## src/rtl/fft_input_loader_pkg.sv

```systemverilog
// Shared FFT definitions: frame size, complex word layout and the bit-reverse helper.
// Both the loader and the butterfly stages import these definitions.
package fft_input_loader_pkg;

    localparam int FFT_N_PTS  = 16;
    localparam int FFT_CW     = 64;
    localparam int FFT_AW     = 4;

    // Real part in the upper half, imaginary part in the lower half (IEEE-754 single each).
    localparam int FFT_RE_MSB = 63;
    localparam int FFT_RE_LSB = 32;
    localparam int FFT_IM_MSB = 31;
    localparam int FFT_IM_LSB = 0;

    function automatic logic [FFT_AW-1:0] bitrev4(input logic [FFT_AW-1:0] idx);
        logic [FFT_AW-1:0] r;
        for (int b = 0; b < FFT_AW; b++) begin
            r[b] = idx[FFT_AW-1-b];
        end
        return r;
    endfunction

endpackage

```

## src/rtl/fft_input_loader_bitrev_addr.sv

```systemverilog
// Decodes a natural-order sample index into a one-hot write enable
// addressing the bit-reversed output slot.
module fft_bitrev_addr
    import fft_input_loader_pkg::*;
(
    input  logic [FFT_AW-1:0]    idx,
    input  logic                 en,
    output logic [FFT_N_PTS-1:0] we
);

    logic [FFT_AW-1:0] slot;

    assign slot = bitrev4(idx);

    generate
        for (genvar gi = 0; gi < FFT_N_PTS; gi++) begin : g_we
            assign we[gi] = en && (slot == FFT_AW'(gi));
        end
    endgenerate

endmodule

```

## src/rtl/fft_input_loader.sv

```systemverilog
// Collects 16 serial complex samples and presents them as a parallel,
// bit-reversed frame for the first butterfly stage, with framing-error detection.
module fft_input_loader
    import fft_input_loader_pkg::*;
#(
    parameter int N_PTS = 16,   // only 16 is supported
    parameter int CW    = 64
) (
    input  logic          clk,
    input  logic          rst_n,
    input  logic [CW-1:0] in_data,
    input  logic          in_valid,
    input  logic          in_last,
    output logic          in_ready,
    output logic [CW-1:0] o0,
    output logic [CW-1:0] o1,
    output logic [CW-1:0] o2,
    output logic [CW-1:0] o3,
    output logic [CW-1:0] o4,
    output logic [CW-1:0] o5,
    output logic [CW-1:0] o6,
    output logic [CW-1:0] o7,
    output logic [CW-1:0] o8,
    output logic [CW-1:0] o9,
    output logic [CW-1:0] o10,
    output logic [CW-1:0] o11,
    output logic [CW-1:0] o12,
    output logic [CW-1:0] o13,
    output logic [CW-1:0] o14,
    output logic [CW-1:0] o15,
    output logic          out_valid,
    input  logic          out_ready,
    output logic          err
);

    typedef enum logic {
        FILL = 1'b0,
        HOLD = 1'b1
    } state_e;

    state_e            state_q, state_d;
    logic [FFT_AW-1:0] cnt_q, cnt_d;
    logic              err_q, err_d;
    logic [CW-1:0]     slot_q [N_PTS];
    logic [CW-1:0]     slot_d [N_PTS];
    logic              accept;
    logic [N_PTS-1:0]  we;

    assign in_ready  = (state_q == FILL);
    assign out_valid = (state_q == HOLD);
    assign accept    = in_valid && in_ready;
    assign err       = err_q;

    fft_bitrev_addr u_bitrev_addr (
        .idx (cnt_q),
        .en  (accept),
        .we  (we)
    );

    always_comb begin
        state_d = state_q;
        cnt_d   = cnt_q;
        err_d   = 1'b0;
        unique case (state_q)
            FILL: begin
                if (accept) begin
                    if (cnt_q == FFT_AW'(N_PTS - 1)) begin
                        state_d = HOLD;
                        cnt_d   = '0;
                        err_d   = !in_last;
                    end else if (in_last) begin
                        // Short frame: drop it and restart; the partial slots are never presented.
                        cnt_d = '0;
                        err_d = 1'b1;
                    end else begin
                        cnt_d = cnt_q + 1'b1;
                    end
                end
            end
            HOLD: begin
                if (out_ready) begin
                    state_d = FILL;
                end
            end
            default: state_d = FILL;
        endcase
    end

    generate
        for (genvar gi = 0; gi < N_PTS; gi++) begin : g_slot
            assign slot_d[gi] = we[gi] ? in_data : slot_q[gi];
        end
    endgenerate

    always_ff @(posedge clk) begin
        if (!rst_n) begin
            state_q <= FILL;
            cnt_q   <= '0;
            err_q   <= 1'b0;
            for (int i = 0; i < N_PTS; i++) begin
                slot_q[i] <= '0;
            end
        end else begin
            state_q <= state_d;
            cnt_q   <= cnt_d;
            err_q   <= err_d;
            slot_q  <= slot_d;
        end
    end

    assign o0  = slot_q[0];
    assign o1  = slot_q[1];
    assign o2  = slot_q[2];
    assign o3  = slot_q[3];
    assign o4  = slot_q[4];
    assign o5  = slot_q[5];
    assign o6  = slot_q[6];
    assign o7  = slot_q[7];
    assign o8  = slot_q[8];
    assign o9  = slot_q[9];
    assign o10 = slot_q[10];
    assign o11 = slot_q[11];
    assign o12 = slot_q[12];
    assign o13 = slot_q[13];
    assign o14 = slot_q[14];
    assign o15 = slot_q[15];

endmodule

```

## config.mk

```make
export PLATFORM = asap7
export DESIGN_NAME = fft_input_loader
export DESIGN_NICKNAME = d
export VERILOG_FILES = /design/src/rtl/fft_input_loader_pkg.sv /design/src/rtl/fft_input_loader_bitrev_addr.sv /design/src/rtl/fft_input_loader.sv
export SDC_FILE = /design/constraint.sdc
export NUM_CORES = 2
export LEC_CHECK = 0
export BUFFER_PORTS_ARGS = -buffer_cell BUFx2_ASAP7_75t_R
export CAP_MARGIN = 0
export CORE_AREA = 1 1 36.6 36.8
export CORNER = WC
export DETAILED_ROUTE_END_ITERATION = 16
export DIE_AREA = 0 0 37.6 37.8
export PLACE_DENSITY = 0.9
export SLEW_MARGIN = 20
export SYNTH_ARGS = -nofsm -noshare
export SYNTH_HDL_FRONTEND = slang
export SYNTH_SLANG_ARGS = --single-unit
```

## constraint.sdc

```tcl
# times in ps, capacitances in fF
create_clock -name clk -period 975 [get_ports clk]
set_input_delay 97.5 -clock clk [delete_from_list [all_inputs] [get_ports clk]]
set_output_delay 97.5 -clock clk [all_outputs]
set_load 5 [all_outputs]
```

==> impl_metrics.ini <==
[setup_path]
critical_path.reg2reg.endpoint = o15[17]
reg2reg_slack_ps = 352
critical_path.max_fanout = 65
wp_data_arrival_ps = 745
worst-r2r-cell-count = 5
crit_chain = OR2x2 > OR5x1 > BUFx5 > NAND2x1 > OA211x2
slowest_delay_ps = 145
critical_path.top_delay_family = simple AND/OR/NAND/NOR gates
worstPathRequired_ps = 1097
timing.critical_path.from_type = flip-flop
worst_path_slowest_cell = OR5x1_ASAP7_75t_R
worstSetupPathDepth = 5
worstPathBufferInverterCount = 1
critical_path.reg2reg.startpoint = cnt_q[0]
setup.worst_path.class = flip-flop to flip-flop
worst_setup_path_startpoint = cnt_q[0]
endpoint_kind = flip-flop

[synthesis]
yosys.area.top_type_share = 0.4472
synthFlopType = DFFHQNx1_ASAP7_75t_R
ys_seq_area_frac = 0.4472
synthTopCellsByCount = 1190 x BUFx2_ASAP7_75t_R, 1032 x INVx1_ASAP7_75t_R, 1030 x DFFHQNx1_ASAP7_75t_R
netlist_area_um2 = 671.7
asr_flop_ratio_synth = 0
post_synth_num_cell_types = 22
netlist.top_cell.by_area = DFFHQNx1_ASAP7_75t_R
most_instantiated_library_cell_after_synthesis = BUFx2_ASAP7_75t_R
synth_seq_cells = 1030
synth_top_cells_by_area = DFFHQNx1_ASAP7_75t_R 45%, OA211x2_ASAP7_75t_R 18%, BUFx2_ASAP7_75t_R 13%
synth_cells = 5599
synth_area_per_cell_um2 = 0.1200
synthesis.nets = 5668
synth.yosys.warnings = 1

[clocking]
post_cts_hold_buffer_count = 3
htree_levels = 2
clock_tree.root_cell = BUFx8_ASAP7_75t_R
cts_inserted_buffers = 54
cts_resized = 0
numClockSinks = 1030
worst_skew_late_latency_ps = 153
cts.reportedPaths.clkPinSlew_ps = 25
post_cts.repair.setup_buffers = 0
tritoncts = done
ctsLongestPathBuffers = 3

[routing]
drt-vias-per-instance = 7.934
route.layer.m2.wl_um = 5411
detailedRoute.firstPassIterationCount = 4
drc_errors = 0
initialDrtViolationCount = 1503
m4_wirelength_um = 3706
m3_length_um = 7545
wirelength_um = 17350
ant_nets = 0
routedWlPerCell_um = 3.001
num_vias = 45870

[outcome]
run_status = finished clean

[power]
sequentialPowerShare = 0.547
p_leak_uw = 10.65
total_switching_power_uw = 428.1
combinationalPowerShare = 0.062
pwr_density_cell_nw_per_um2 = 2695
peakVddDrop_v = 0.001357
p_sw_frac = 0.2319
power.share.clock = 0.391
p_int_uw = 1408

[place]
dp.cells = 5664
port-buffer-count = 1095
place_congestion = 0.5880
place_hpwl_um = 12050

[layout]
final_net_count = 5475
layout_cell_share_with_drive_strength_beyond_1 = 0.4268
post_layout_nonfiller_instances = 5781
synthToLayoutAreaGrowth_pct = 1.991
num-fill-cells = 5180
num_antenna_cells = 0

[grt]
first_global_vias = 39690
wire_length_of_the_first_global_routing_pass_um = 24320
largest_net_degree_at_the_start_of_global_routing = 155
grt_overflow_total = 0
grt_usage = 0.1378

[floorplan]
coreArea_um2 = 1266
die_w_um = 37.60
fp-row-count = 132
fp.dieH_um = 37.80
number_of_primary_i_o_pins = 1096
initial_core_util = 0.5304
dieArea_um2 = 1421

[timing]
setup_total_negative_slack_ps = 0
finClkSkew_ps = 16.06
achievable-frequency_mhz = 1606
maxSlewViolCount = 0
slew_headroom = 0.1356
setup_viol_count_final = 0
finalCritPeriodShare = 0.6387
hold_viol = 0
worst_slew_pin_slew_ps = 276.6
rsz0062_at_grt = false
timing.final.crit_period_ps = 622.7

[min_path]
worstHoldPathType = input pin to flip-flop
hold_path_end = cnt_q[2]
hold_path.startpoint = in_last
whs_path_depth = 4

[job]
maxCapViolations = 0
==> cell families after synthesis <==
kind of cell,synth area share
xor gates and xnor gates,0.0002388
and+or+nand+nor,0.1383
buffers and inverters,0.2351
DFF,0.4472
AOI/OAI and AO/OA,0.1793
==> power groups by stage <==
stage | logic (uW) | registers (uW) | clock network [uW]
final | 115 | 1010 | 722
after global routing | 118 | 1010 | 748
after CTS | 112 | 1010 | 718
after detailed placement | 112 | 1040 | 0
after global placement | 111 | 1040 | 0
after floorplan | 90.8 | 1040 | 0
==> tightest hold or removal path, stage by stage <==
cell,delay [ps]
BUFx2_ASAP7_75t_R,21
BUFx2_ASAP7_75t_R,34
OR4x1_ASAP7_75t_R,29
AOI21x1_ASAP7_75t_R,13
==> worst max path at each step <==
stage	to	slack, ps
after global routing	o7[30]	345
after detailed placement	o4[14]	382
after floorplan	o7[57]	475
after CTS	o4[8]	361
after global placement	o13[19]	393
final	o15[17]	352
==> cell type report <==
| cell class | instances | area [um2] | share of cell area |
|---|---|---|---|
| Clock buffer | 83 | 21.81 | 0.03184 |
| Clock inverter | 17 | 2.741 | 0.004001 |
| Inverter | 1033 | 45.21 | 0.06600 |
| Multi-Input combinational cell | 2093 | 213.5 | 0.3116 |
| Sequential cell | 1030 | 300.3 | 0.4384 |
| Tap cell | 331 | 9.652 | 0.01409 |
| Timing Repair Buffer | 1194 | 91.84 | 0.1341 |
==> stage by stage <==
| step | hold WS, ps | total power (uW) | utilization | setup slack, ps | cell area, um2 |
|---|---|---|---|---|---|
| 2_1_floorplan | 115.0 | 1133 | - | 475.3 | 671.7 |
| 3_3_place_gp | 113.9 | 1154 | 0.5180 | 392.5 | 656.0 |
| 3_5_place_dp | 113.6 | 1155 | 0.5183 | 382.4 | 656.4 |
| 4_1_cts | 8.692 | 1840 | 0.5379 | 360.6 | 681.1 |
| 5_1_grt | 10.04 | 1875 | 0.5410 | 345.0 | 685.1 |
| 6_report | 21.27 | 1847 | 0.5410 | 352.3 | 685.1 |
==> per-layer routing <==
metal | vias up | global-route usage | share of wire
M2 | 23840 | 0.3298 | 0.31
M1 | 16210 | - | -
M5 | 14 | 0.02974 | 0.039
M6 | 2 | 0 | 0.00035
M7 | - | 0 | 0.00017
M4 | 788 | 0.06652 | 0.21
M3 | 5020 | 0.2545 | 0.43
==> cells in the final DEF, fill, tap and decap left out, types with 2 or more instances in the layout <==
cell                      netlist  routed
BUFx3_ASAP7_75t_R             216       5
INVx5_ASAP7_75t_R               0       2
AO21x1_ASAP7_75t_R              6       6
OR5x1_ASAP7_75t_R               6       6
BUFx10_ASAP7_75t_R              0       9
AOI21x1_ASAP7_75t_R             2       2
OR4x1_ASAP7_75t_R               9       9
BUFx6f_ASAP7_75t_R             18      10
INVx3_ASAP7_75t_R               1       9
BUFx12f_ASAP7_75t_R            15       3
INVx1_ASAP7_75t_R            1032    1032
INVx6_ASAP7_75t_R               0       2
BUFx4f_ASAP7_75t_R              4      10
DFFHQNx1_ASAP7_75t_R         1030    1030
BUFx5_ASAP7_75t_R               0      17
OR2x2_ASAP7_75t_R               2       2
OR3x1_ASAP7_75t_R             131     131
BUFx16f_ASAP7_75t_R             0      61
AND2x2_ASAP7_75t_R              2       2
NAND2x1_ASAP7_75t_R           903     903
CKINVDCx10_ASAP7_75t_R          0       2
BUFx24_ASAP7_75t_R              0       3
BUFx8_ASAP7_75t_R               0       6
CKINVDCx6p67_ASAP7_75t_R        0       2
NOR2x1_ASAP7_75t_R              3       3
OA211x2_ASAP7_75t_R          1025    1025
BUFx2_ASAP7_75t_R            1190    1153
Power figures use the tool's default switching activity.
